--- config.mk ---
export PLATFORM = asap7
export DESIGN_NAME = snake_head_stepper
export DESIGN_NICKNAME = d
export VERILOG_FILES = /design/src/rtl/snake_pkg.sv /design/src/rtl/snake_axis_step.sv /design/src/rtl/snake_head_stepper.sv
export SDC_FILE = /design/constraint.sdc
export NUM_CORES = 1
export LEC_CHECK = 0
export BUFFER_PORTS_ARGS = -buffer_cell BUFx2_ASAP7_75t_R
export CAP_MARGIN = 30
export CORE_MARGIN = 0.5
export CORE_UTILIZATION = 57
export CORNER = BC
export CTS_BUF_LIST = BUFx4_ASAP7_75t_R BUFx8_ASAP7_75t_R BUFx16f_ASAP7_75t_R
export CTS_CLUSTER_SIZE = 14
export DETAILED_ROUTE_END_ITERATION = 7
export PLACE_DENSITY_LB_ADDON = 0.08
export SETUP_SLACK_MARGIN = 40.0
export SLEW_MARGIN = 20
export SYNTH_ARGS = -nofsm -noshare
export SYNTH_HDL_FRONTEND = slang
export SYNTH_SLANG_ARGS = --single-unit
export TNS_END_PERCENT = 10
--- constraint.sdc ---
# times in ps, capacitances in fF
create_clock -name clk -period 305 [get_ports clk]
set_clock_uncertainty 15 [all_clocks]
set_input_delay 91.5 -clock clk [delete_from_list [all_inputs] [get_ports clk]]
set_output_delay 91.5 -clock clk [all_outputs]
set_load 2 [all_outputs]
--- src/rtl/snake_pkg.sv ---
// Shared encodings and helpers for the snake head position engine.
package snake_pkg;

    localparam int COORD_W = 5;

    typedef enum logic [1:0] {
        DIR_UP    = 2'b00,
        DIR_RIGHT = 2'b01,
        DIR_DOWN  = 2'b10,
        DIR_LEFT  = 2'b11
    } dir_e;

    typedef enum logic [1:0] {
        ST_IDLE   = 2'b00,
        ST_RUN    = 2'b01,
        ST_PAUSED = 2'b10
    } state_e;

    // A 180-degree reversal differs only in the upper encoding bit.
    function automatic logic [1:0] opposite_dir(input logic [1:0] d);
        return d ^ 2'b10;
    endfunction

endpackage

--- src/rtl/snake_axis_step.sv ---
// One-axis toroidal step: +1 / -1 with wrap between 0 and limit_i.
module snake_axis_step
    import snake_pkg::*;
(
    input  logic [COORD_W-1:0] coord_i,
    input  logic               inc_i,
    input  logic               dec_i,
    input  logic [COORD_W-1:0] limit_i,
    output logic [COORD_W-1:0] next_o,
    output logic               wrap_o
);

    // Compute the neighbouring coordinate; hold when neither inc nor dec.
    always_comb begin
        next_o = coord_i;
        wrap_o = 1'b0;
        if (inc_i) begin
            if (coord_i == limit_i) begin
                next_o = '0;
                wrap_o = 1'b1;
            end else begin
                next_o = coord_i + COORD_W'(1);
            end
        end else if (dec_i) begin
            if (coord_i == '0) begin
                next_o = limit_i;
                wrap_o = 1'b1;
            end else begin
                next_o = coord_i - COORD_W'(1);
            end
        end
    end

endmodule

--- src/rtl/snake_head_stepper.sv ---
// Snake head position engine: run/pause FSM, direction filtering and
// one-cell toroidal moves on each game tick. All outputs are registered.
//
// Handshake: dir_req is sampled only on cycles where dir_req_valid=1; there
// is no ready -- every valid request is either accepted into pending or
// answered with a one-cycle req_rejected pulse on the following cycle.
module snake_head_stepper
    import snake_pkg::*;
#(
    parameter int         GRID_W    = 32,
    parameter int         GRID_H    = 24,
    parameter int         START_X   = 16,
    parameter int         START_Y   = 12,
    parameter logic [1:0] START_DIR = 2'b01
) (
    input  logic       clk,
    input  logic       resetn,
    input  logic       start,
    input  logic       halt,
    input  logic       pause,
    input  logic       step,
    input  logic [1:0] dir_req,
    input  logic       dir_req_valid,
    output logic [4:0] head_x,
    output logic [4:0] head_y,
    output logic [1:0] dir,
    output logic       moved,
    output logic       wrapped,
    output logic       req_rejected,
    output logic       running,
    output logic [1:0] dbg_state
);

    localparam logic [COORD_W-1:0] X_LIMIT = COORD_W'(GRID_W - 1);
    localparam logic [COORD_W-1:0] Y_LIMIT = COORD_W'(GRID_H - 1);
    localparam logic [COORD_W-1:0] X_START = COORD_W'(START_X);
    localparam logic [COORD_W-1:0] Y_START = COORD_W'(START_Y);

    state_e             state_q, state_d;
    logic [COORD_W-1:0] x_q, x_d, y_q, y_d;
    logic [1:0]         dir_q, dir_d, pend_q, pend_d;
    logic               moved_q, moved_d, wrapped_q, wrapped_d, rej_q, rej_d;

    logic               req_legal;
    logic [1:0]         step_dir;
    logic [COORD_W-1:0] x_next, y_next;
    logic               x_wrap, y_wrap;

    // Legality is judged against the committed direction, not pending, so
    // several non-reversing requests inside one tick are all accepted.
    assign req_legal = dir_req_valid && (dir_req != opposite_dir(dir_q));
    assign step_dir  = req_legal ? dir_req : pend_q;

    snake_axis_step u_x_step (
        .coord_i (x_q),
        .inc_i   (step_dir == DIR_RIGHT),
        .dec_i   (step_dir == DIR_LEFT),
        .limit_i (X_LIMIT),
        .next_o  (x_next),
        .wrap_o  (x_wrap)
    );

    snake_axis_step u_y_step (
        .coord_i (y_q),
        .inc_i   (step_dir == DIR_DOWN),
        .dec_i   (step_dir == DIR_UP),
        .limit_i (Y_LIMIT),
        .next_o  (y_next),
        .wrap_o  (y_wrap)
    );

    // Register state, position, direction and the one-cycle pulses.
    always_ff @(posedge clk or negedge resetn) begin
        if (!resetn) begin
            state_q   <= ST_IDLE;
            x_q       <= X_START;
            y_q       <= Y_START;
            dir_q     <= START_DIR;
            pend_q    <= START_DIR;
            moved_q   <= 1'b0;
            wrapped_q <= 1'b0;
            rej_q     <= 1'b0;
        end else begin
            state_q   <= state_d;
            x_q       <= x_d;
            y_q       <= y_d;
            dir_q     <= dir_d;
            pend_q    <= pend_d;
            moved_q   <= moved_d;
            wrapped_q <= wrapped_d;
            rej_q     <= rej_d;
        end
    end

    // Next-state: halt first, then per-state request, step and pause handling.
    always_comb begin
        state_d   = state_q;
        x_d       = x_q;
        y_d       = y_q;
        dir_d     = dir_q;
        pend_d    = pend_q;
        moved_d   = 1'b0;
        wrapped_d = 1'b0;
        rej_d     = 1'b0;
        if (halt) begin
            state_d = ST_IDLE;
            x_d     = X_START;
            y_d     = Y_START;
            dir_d   = START_DIR;
            pend_d  = START_DIR;
        end else begin
            case (state_q)
                ST_IDLE: begin
                    rej_d = dir_req_valid;
                    if (start) state_d = ST_RUN;
                end
                ST_RUN, ST_PAUSED: begin
                    rej_d = dir_req_valid && !req_legal;
                    if (req_legal) pend_d = dir_req;
                    if (state_q == ST_RUN) begin
                        if (step) begin
                            dir_d     = step_dir;
                            pend_d    = step_dir;
                            x_d       = x_next;
                            y_d       = y_next;
                            moved_d   = 1'b1;
                            wrapped_d = x_wrap | y_wrap;
                        end
                        if (pause) state_d = ST_PAUSED;
                    end else if (!pause) begin
                        state_d = ST_RUN;
                    end
                end
                default: state_d = ST_IDLE;
            endcase
        end
    end

    assign head_x       = x_q;
    assign head_y       = y_q;
    assign dir          = dir_q;
    assign moved        = moved_q;
    assign wrapped      = wrapped_q;
    assign req_rejected = rej_q;
    assign running      = (state_q == ST_RUN);
    assign dbg_state    = state_q;

endmodule

==> results of run 1 <==
==> sequential cells by signal (all words and copies together), names as in the netlist <==
| signal | flops |
|---|---|
| pend_q | 2 |
| dir | 2 |
| moved | 1 |
| req_rejected | 1 |
| head_x | 5 |
| dbg_state | 2 |
| head_y | 5 |
| wrapped | 1 |
==> synth_stat cells <==
master,count
AND2x2,8
AND3x1,11
AND5x1,2
AO21x1,10
AO221x1,2
AO32x1,4
AOI211x1,1
AOI21x1,2
BUFx2,6
BUFx3,2
BUFx4f,2
BUFx6f,1
DFFASRHQNx1,19
INVx1,21
MAJx2,1
NAND2x1,14
NAND3x1,1
NOR2x1,6
NOR3x1,4
OA211x2,4
OA21x2,10
OA31x2,1
OAI21x1,4
OR2x2,6
OR3x1,10
OR4x1,3
TIEHIx1,1
XNOR2x1,1
XNOR2x2,4
XOR2x2,2
==> critical path, delay by kind of cell (launching register included) <==
family	cells	cell delay (ps)
buf+inv	2	36
flops	1	58
simple gates	1	20
==> layout make-up <==
cell class,count,area [um2]
timing repair buffer,27,1.983
sequential,19,7.203
fill,220,11.39
inverter,21,0.9185
multi-input combinational,111,11.63
tap,44,1.283
clock buffer,3,0.3062
clock inverter,1,0.05832
tie,19,0.8311
==> report_power, final <==
| part | internal (mW) | leakage (nW) | switching (mW) |
|---|---|---|---|
| logic | 0.0379 | 10.8 | 0.0453 |
| registers | 0.0726 | 2.08 | 0.00988 |
| clock network | 0.0248 | 0.261 | 0.0308 |
==> metrics by stage <==
step	instances	utilization
final	245	0.6802
after global routing	245	0.6802
after CTS	245	0.6802
after detailed placement	241	0.6699
after global placement	241	0.6699
after floorplan	181	-
==> metal layers <==
layer	part of all wire	routed length, um
M7	0	0
M6	0	0
M5	0.027	10
M4	0.058	22
M3	0.53	200
M2	0.38	143
==> final timing paths <==
kind,depth (start not counted),slack [ps],start,end
max,3,44,dbg_state[0]$_DFFE_PN0P_,running
min,1,32,dir[0]$_DFFE_PN1P_,dir[0]$_DFFE_PN1P_
max reg2reg,6,59,dir[0]$_DFFE_PN1P_,head_y[1]$_DFFE_PN0P_
min reg2reg,1,32,dir[0]$_DFFE_PN1P_,dir[0]$_DFFE_PN1P_
max in group asynchronous,1,196,resetn,dir[0]$_DFFE_PN1P_
min in group asynchronous,1,45,resetn,head_x[3]$_DFFE_PN0P_
==> logic make-up (layout without fill, tap and decap cells) <==
| kind of cell | Yosys count | after routing |
|---|---|---|
| buf+inv | 32 | 52 |
| other cells | 1 | 19 |
| flops | 19 | 19 |
| compound gates | 38 | 38 |
| simple gates | 65 | 65 |
| fa+ha+maj | 1 | 1 |
| xor+xnor | 7 | 7 |
==> impl_results.md, run 1 <==
* Outcome: completed
* Min Tclk post-route at 261.3 ps
* Setup tns final at 0 ps
* Post-DP HPWL at 289.4 um
* RSZ-0062 raised after global routing: false
* Vias in the first global route at 1475
* Simple-Gate Fraction of Synth Area at 0.2959
* Initial Util at 0.5840
* Via count at 1573
* Gr busiest metal: M2
* PwrDens at 9138 nW/um2
* Adder-Cell Fraction of Synth Area at 0.006311
* DR DRC count at 0
* Nets at 211
* Yosys cell types at 30
* Die Y at 7.039 um
* Layout cell share with drive strength beyond 1 at 0.3333
* FP Rows at 22
* Final Max Tran Viols at 0
* Die span in x at 7.039 um
* Inserted Diodes at 0
* Cell taking the most area after synthesis: DFFASRHQNx1
* Gr usage total at 0.09894
* CTS tree: built
* Worst skew pair latency at 40 ps
* WL final at 377 um
* Die area at 49.55 um2
* Drt pass-1 iters at 3
* Worst-case hold slack at 32.31 ps
* Total power at 0.2213 mW
* GR Util M3 at 0.2151
* Dpl ws at 15.63 ps
* Sink Count at 19
* Synth Instances at 163
* Relative slew margins at 0.7761
* Top-area cell type share of the netlist area at 0.3464
* Area Growth Syn to Fin at 16.48%
* Global-route wire length before repair at 624 um
* Crit path cell chain: INVx1 > AND2x2 > BUFx2
* Critical Path Start Type: flop
* Slowest cell on crit path: DFFASRHQNx1
* Total grt overflow at 0
* CTS hold repair buffers at 0
* I/O Pins at 27
* Max-cap viol count at 0
* Total CTS buffers at 3
* CP Max Fanout at 5
* Grt M4 use at 0.01605
* Fin area at 24.22 um2
* Core Area at 35.60 um2
* DR vias/cell at 6.420
* Req. time, crit path at 199 ps
* Clock Pin Slew Worst Setup and Hold Paths at 18 ps
* Setup violators final at 0
* Yosys reg bits at 19
* H-Tree Depth at 1
* Starting DRT DRC Count at 27
* Hold WC Path Type: flop to flop
* Register area share after synthesis at 0.3464
* Setup bufs post-CTS at 0
* Main combinational cell family by area after synthesis: simple AND/OR/NAND/NOR gates
* Complex-gate fraction of the synthesized area at 0.2027
* Clock Path Buffers at 2
* Worst EP arrival at 155 ps
* Delay of the slowest cell on the worst path at 58 ps
* M2 usage at 0.2196
* Worst slew pin tran at 71.66 ps
* Max Freq at 3.826 GHz
* XOR/XNOR Fraction of Synth Area at 0.05470
* Post-cts resize count at 0
* Largest net degree at the start of global routing at 20
* Ys Warns at 1
* Critical path class: flop to output port
* IO buf count at 26
* Max VDD drop at 2960 uV
* Leakage power at 13.18 nW
* Post-DP Area at 23.85 um2
* Final period util at 0.8569
* Most frequent cells in the layout: BUFx2, INVx1, DFFASRHQNx1, TIEHIx1, NAND2x1
* Synthesized area per cell at 0.1276 um2
* Final WS setup at 43.66 ps
* Post-Syn Area at 20.79 um2
* CP Capture Type: output port
* Clock root cell: BUFx4
* Drt wl/cell at 1.539 um
* Commonest non-fill, non-tap cell in the layout: BUFx2
* Endpoints failing hold at 0
* GPL Wtd Cong at 0.5247
* Ranking of synthesized cells by area: DFFASRHQNx1, NAND2x1, OA21x2
* Antenna-violating nets left at 0
(Power assumes the default switching activity.)
==> run 2, diff against run 1 <==
--- a/config.mk
+++ b/config.mk
@@ -8,13 +8,14 @@
 export BUFFER_PORTS_ARGS = -buffer_cell BUFx2_ASAP7_75t_R
 export CAP_MARGIN = 30
 export CORE_MARGIN = 0.5
-export CORE_UTILIZATION = 57
+export CORE_UTILIZATION = 55
 export CORNER = BC
 export CTS_BUF_LIST = BUFx4_ASAP7_75t_R BUFx8_ASAP7_75t_R BUFx16f_ASAP7_75t_R
 export CTS_CLUSTER_SIZE = 14
 export DETAILED_ROUTE_END_ITERATION = 7
 export PLACE_DENSITY_LB_ADDON = 0.08
 export SETUP_SLACK_MARGIN = 40.0
+export SKIP_LAST_GASP = 1
 export SLEW_MARGIN = 20
 export SYNTH_ARGS = -nofsm -noshare
 export SYNTH_HDL_FRONTEND = slang
==> constraint.sdc (replaced) <==
# times in ps, capacitances in fF
create_clock -name clk -period 290 [get_ports clk]
set_clock_uncertainty 15 [all_clocks]
set_input_delay 87 -clock clk [delete_from_list [all_inputs] [get_ports clk]]
set_output_delay 87 -clock clk [all_outputs]
set_load 2 [all_outputs]
==> impl_results.md, run 2 (synthesis gave the netlist of run 1 again) <==
* Worst slew pin tran at 68.86 ps (-2.799 ps)
* Core Area at 36.25 um2 (+1.8%)
* FP Rows at 22 (unchanged)
* RSZ-0062 raised after global routing: false
* Vias in the first global route at 1522 (+3.2%)
* Worst setup endpoint: head_x[4]$_DFFE_PN1P_
* Fin area at 24.45 um2 (+0.96%)
* Dpl cells at 242 (+0.41%)
* Global-route wire length before repair at 658 um (+5.4%)
* Drt wl/cell at 1.591 um (+3.4%)
* Max VDD drop at 2848 uV (-3.8%)
* RR Endpoint: head_x[4]$_DFFE_PN1P_
* Total grt overflow at 0 (unchanged)
* Critical path depth at 7 (+4)
* Setup bufs post-CTS at 1 (+1)
* Post-DP Area at 24.00 um2 (+0.61%)
* Setup tns final at 0 ps (unchanged)
* Inserted Diodes at 0 (unchanged)
* Non-Filler Instances at 247 (+0.82%)
* Combinational cell fraction of total power at 0.388 (+0.012)
* Leakage power at 13.46 nW (+2.1%)
* CP bufs+invs at 1 (-1)
* I/O Pins at 27 (unchanged)
* Final Max Tran Viols at 0 (unchanged)
* Hold WC Path Type: flop to flop
* Antenna-violating nets left at 0 (unchanged)
* Req. time, crit path at 301 ps (+102 ps)
* Switch Pwr at 0.09159 mW (+6.5%)
* Nets at 213 (+0.95%)
* Worst-case hold slack at 32.54 ps (+0.2290 ps)
* Flop2flop setup slack at 47 ps (-12 ps)
* Gr usage total at 0.1024 (+0.003442)
* Die area at 51.09 um2 (+3.1%)
* WL final at 393 um (+4.2%)
* Seq pwr share at 0.365 (-0.008)
* Dpl ws at 6.183 ps (-9.451 ps)
* Starting DRT DRC Count at 45 (+67%)
* Power Internal at 0.1439 mW (+6.4%)
* Die Y at 7.148 um (+1.5%)
* Setup crit start: dir_req[0]
* Clock Path Buffers at 2 (unchanged)
* CTS tree: built
* Setup violators final at 0 (unchanged)
* Via count at 1601 (+1.8%)
* Final WS setup at 45.71 ps (+2.053 ps)
* Relative slew margins at 0.7848 (+0.008746)
* Commonest non-fill, non-tap cell in the layout: BUFx2
* Drt pass-1 iters at 2 (-1)
* Sink Count at 19 (unchanged)
* Slowest cell on crit path: OR3x1
* Most frequent cells in the layout: BUFx2, INVx1, DFFASRHQNx1, TIEHIx1, NAND2x1
* Clk pwr share at 0.248 (-0.003)
* Max-cap viol count at 0 (unchanged)
* Switch share at 0.3890 (about the same)
* Clock Pin Slew Worst Setup and Hold Paths at 17 ps (about the same)
* Reg2reg path depth at 6 (unchanged)
* PwrDens at 9631 nW/um2 (+5.4%)
* Delay of the slowest cell on the worst path at 40 ps (-19 ps)
* Worst EP arrival at 255 ps (+100 ps)
* Post-DP HPWL at 302.1 um (+4.4%)
* CTS hold repair buffers at 0 (unchanged)
* Worst skew pair latency at 39 ps (about the same)
* CP Max Fanout at 8 (+3)
* IO buf count at 26 (unchanged)
* Die span in x at 7.148 um (+1.5%)
* Final period util at 0.8424
* Crit path cell chain: BUFx2 > XNOR2x1 > OA211x2 > OR3x1 > OR4x1 > AOI21x1 > OA21x2
* Worst path top cell family by delay: simple AND/OR/NAND/NOR gates
* Area Growth Syn to Fin at 17.60%
* Clock root cell: BUFx4
* Layout cell share with drive strength beyond 1 at 0.3448 (+0.01149)
* Post-cts resize count at 0 (unchanged)
* Outcome: completed
* Total CTS buffers at 3 (unchanged)
* Max Freq at 4.093 GHz
* Largest net degree at the start of global routing at 20 (unchanged)
* Critical path class: input port to flop
* CP Capture Type: flop
* Worst R2R Start: dir[0]$_DFFE_PN1P_
* H-Tree Depth at 1 (unchanged)
* Min Tclk post-route at 244.3 ps
* GPL Wtd Cong at 0.5120 (-2.4%)
* DR vias/cell at 6.482 (+0.96%)
* Critical Path Start Type: input port
* DR DRC count at 0 (unchanged)
* Endpoints failing hold at 0 (unchanged)
* Initial Util at 0.5736 (-0.01034)
run 2: changes by cell type in the layout (fill, tap and decap cells not counted), sizes merged:
cell	delta
BUF	+2
run 2: power by group through the flow:
stage,logic [mW],registers (mW),clock network [mW]
2_1_floorplan,0.0833,0.0845,0
3_3_place_gp,0.0878,0.0885,0
3_5_place_dp,0.0892,0.0886,0
4_1_cts,0.0910,0.0860,0.0586
5_1_grt,0.0950,0.0864,0.0616
6_report,0.0913,0.0859,0.0583
run 2: worst min path at each step:
stage	start	cells after the start	to	slack [ps]
global placement	dir[0]$_DFFE_PN1P_	1	dir[0]$_DFFE_PN1P_	31
finish	dir[0]$_DFFE_PN1P_	1	dir[0]$_DFFE_PN1P_	33
global route	dir[0]$_DFFE_PN1P_	1	dir[0]$_DFFE_PN1P_	34
CTS	dir[0]$_DFFE_PN1P_	1	dir[0]$_DFFE_PN1P_	32
floorplan	dir[0]$_DFFE_PN1P_	1	dir[0]$_DFFE_PN1P_	29
detailed placement	dir[0]$_DFFE_PN1P_	1	dir[0]$_DFFE_PN1P_	32
run 2: cell type report:
class | count | area, um2
Clock buffer | 3 | 0.3062
Clock inverter | 1 | 0.05832
Fill cell | 206 | 11.80
Inverter | 21 | 0.9185
Multi-Input combinational cell | 111 | 11.69
Sequential cell | 19 | 7.203
Tap cell | 44 | 1.283
Tie cell | 19 | 0.8311
Timing Repair Buffer | 29 | 2.158
run 2: metrics by stage:
stage | utilization | power, mW
detailed placement | 0.6621 | 0.1778
finish | 0.6746 | 0.2355
global route | 0.6746 | 0.2431
floorplan | - | 0.1678
CTS | 0.6746 | 0.2356
global placement | 0.6621 | 0.1763
run 2: routing by layer:
layer / vias to the layer above / wire, um / track usage
M1: 610 / - / -
M2: 878 / 138 / 0.2257
M3: 101 / 210 / 0.2255
M4: 12 / 36 / 0.01925
M5: 0 / 8 / 0.02400
M6: 0 / 0 / 0
M7: - / 0 / 0
==> run 3, diff against run 2 <==
==> constraint.sdc (replaced) <==
# times in ps, capacitances in fF
create_clock -name clk -period 255 [get_ports clk]
set_clock_uncertainty 15 [all_clocks]
set_input_delay 76.5 -clock clk [delete_from_list [all_inputs] [get_ports clk]]
set_output_delay 76.5 -clock clk [all_outputs]
set_load 2 [all_outputs]
==> impl_results.md, run 3 (synthesis gave the netlist of run 1 again) <==
* M2 WL at 138 um (unchanged)
* Worst slew pin tran at 70.20 ps (+1.332 ps)
* Die Y at 7.148 um (unchanged)
* Setup crit start: head_y[1]$_DFFE_PN0P_
* CP Max Fanout at 7 (-1)
* IO buf count at 26 (unchanged)
* Total CTS buffers at 3 (unchanged)
* Clock root cell: BUFx4
* Total grt overflow at 0 (unchanged)
* Critical Path Start Type: flop
* Hold WC Path Type: input port to asynchronous set/reset pin
* Min Tclk post-route at 227.4 ps
* Endpoints failing hold at 0 (unchanged)
* Sink Count at 19 (unchanged)
* Global-route wire length before repair at 670 um (+1.8%)
* Worst R2R Start: dir[0]$_DFFE_PN1P_
* Worst path top cell family by delay: flip-flops
* Commonest non-fill, non-tap cell in the layout: BUFx3
* Worst EP arrival at 136 ps (-119 ps)
* M4 wire length at 41 um (+14%)
* DR vias/cell at 6.550 (+1.1%)
* WL final at 414 um (+5.3%)
* Inserted Diodes at 0 (unchanged)
* Post-DP HPWL at 300.4 um (-0.56%)
* Nets at 235 (+10%)
* Slowest cell on crit path: DFFASRHQNx1
* Worst setup endpoint: head_y[1]
* Switch Pwr at 0.1077 mW (+18%)
* Seq pwr share at 0.329 (-0.036)
* Critical path depth at 2 (-5)
* Power Internal at 0.1860 mW (+29%)
* Initial Util at 0.5736 (unchanged)
* Core Area at 36.25 um2 (unchanged)
* Outcome: completed
* Final period util at 0.8916
* Largest net degree at the start of global routing at 20 (unchanged)
* Dpl ws at -10.59 ps (-16.77 ps)
* Vias in the first global route at 1607 (+5.6%)
* Switch share at 0.3666 (-0.02233)
* Clock Path Buffers at 2 (unchanged)
* Die area at 51.09 um2 (unchanged)
* Total power at 0.2937 mW (+25%)
* Drt wl/cell at 1.539 um (-3.3%)
* Antenna-violating nets left at 0 (unchanged)
* PwrDens at 10980 nW/um2 (+14%)
* Non-Filler Instances at 269 (+8.9%)
* Delay of the slowest cell on the worst path at 62 ps (+22 ps)
* FP Rows at 22 (unchanged)
* Max-cap viol count at 0 (unchanged)
* Req. time, crit path at 164 ps (-137 ps)
* Final Max Tran Viols at 0 (unchanged)
* GPL Wtd Cong at 0.5067 (-1.0%)
* CP bufs+invs at 2 (+1)
* Most frequent cells in the layout: BUFx3, BUFx2, INVx1, DFFASRHQNx1, TIEHIx1
* RSZ-0062 raised after global routing: true
* RR Endpoint: head_x[4]$_DFFE_PN1P_
* Layout cell share with drive strength beyond 1 at 0.4311 (+0.08628)
* I/O Pins at 27 (unchanged)
* H-Tree Depth at 1 (unchanged)
* Reg2reg path depth at 6 (unchanged)
* DR DRC count at 0 (unchanged)
* Relative slew margins at 0.7806 (-0.004164)
* Gr usage total at 0.1039 (+0.001528)
* Setup violators final at 0 (unchanged)
* Max VDD drop at 4068 uV (+43%)
* Clock Pin Slew Worst Setup and Hold Paths at 19 ps (+2 ps)
* Worst skew pair latency at 40 ps (about the same)
* Die span in x at 7.148 um (unchanged)
* Leakage power at 15.88 nW (+18%)
* Dpl cells at 255 (+5.4%)
* Final WS setup at 27.64 ps (-18.07 ps)
* Clk pwr share at 0.248 (about the same)
* Drt pass-1 iters at 3 (+1)
* Flop2flop setup slack at 31 ps (-16 ps)
* Critical path class: flop to output port
* Area Growth Syn to Fin at 28.61%
* Via count at 1762 (+10%)
* Starting DRT DRC Count at 16 (-64%)
* CP Capture Type: output port
* CTS hold repair buffers at 0 (unchanged)
* Combinational cell fraction of total power at 0.423 (+0.035)
* CTS tree: built
* WL M3 at 228 um (+8.6%)
* Crit path cell chain: INVx1 > BUFx2
* Max Freq at 4.398 GHz
## run 3: cell count changes in the layout (fill, tap and decap cells not counted), sizes merged
cell  delta
BUF     +23
INV      -1
## run 3: power groups by stage
| stage | sequential (mW) | combinational, mW | clock [mW] |
|---|---|---|---|
| floorplan | 0.0961 | 0.0947 | 0 |
| global placement | 0.0998 | 0.112 | 0 |
| detailed placement | 0.100 | 0.113 | 0 |
| CTS | 0.0971 | 0.119 | 0.0732 |
| global route | 0.0971 | 0.129 | 0.0758 |
| finish | 0.0966 | 0.124 | 0.0729 |
## run 3: per-stage QoR
| step | util | hold slack, ps | TNS (ps) | area [um2] |
|---|---|---|---|---|
| 6_report | 0.7377 | 28.71 | 0 | 26.74 |
| 2_1_floorplan | - | 29.05 | 0 | 21.74 |
| 3_5_place_dp | 0.6935 | 31.37 | -68.78 | 25.14 |
| 3_3_place_gp | 0.6935 | 30.80 | -50.79 | 25.14 |
| 4_1_cts | 0.7224 | 31.29 | 0 | 26.19 |
| 5_1_grt | 0.7377 | 30.40 | 0 | 26.74 |
## run 3: layer usage
layer	global-route usage	up-vias	share of wire
M1	-	652	-
M7	0	-	0
M6	0	0	0
M5	0.01511	0	0.014
M2	0.2324	973	0.33
M3	0.2307	127	0.55
M4	0.02259	10	0.099
## run 3: worst min path at each step
stage                                  start                     to  cells after the start
after floorplan           dir[0]$_DFFE_PN1P_     dir[0]$_DFFE_PN1P_                      1
after global placement    dir[0]$_DFFE_PN1P_     dir[0]$_DFFE_PN1P_                      1
after detailed placement  dir[0]$_DFFE_PN1P_     dir[0]$_DFFE_PN1P_                      1
after CTS                             resetn  head_y[1]$_DFFE_PN0P_                      1
after global routing                  resetn  head_y[1]$_DFFE_PN0P_                      1
final                                 resetn  head_y[0]$_DFFE_PN0P_                      1
## run 3: what timing repair did
item                       4_1_cts  5_1_grt
setup endpoints to repair       27       23
setup buffers                    4        6
gates resized for setup          4        2
pin swaps                        1        1
## run 3: cell type report
type | instances | area, um2
fillers | 194 | 9.506
repair buffers | 51 | 4.097
well taps | 44 | 1.283
inverters | 21 | 0.9331
tie cells | 19 | 0.8311
multi-input cells | 111 | 11.98
flip-flops and latches | 19 | 7.203
clock buffers | 4 | 0.4082
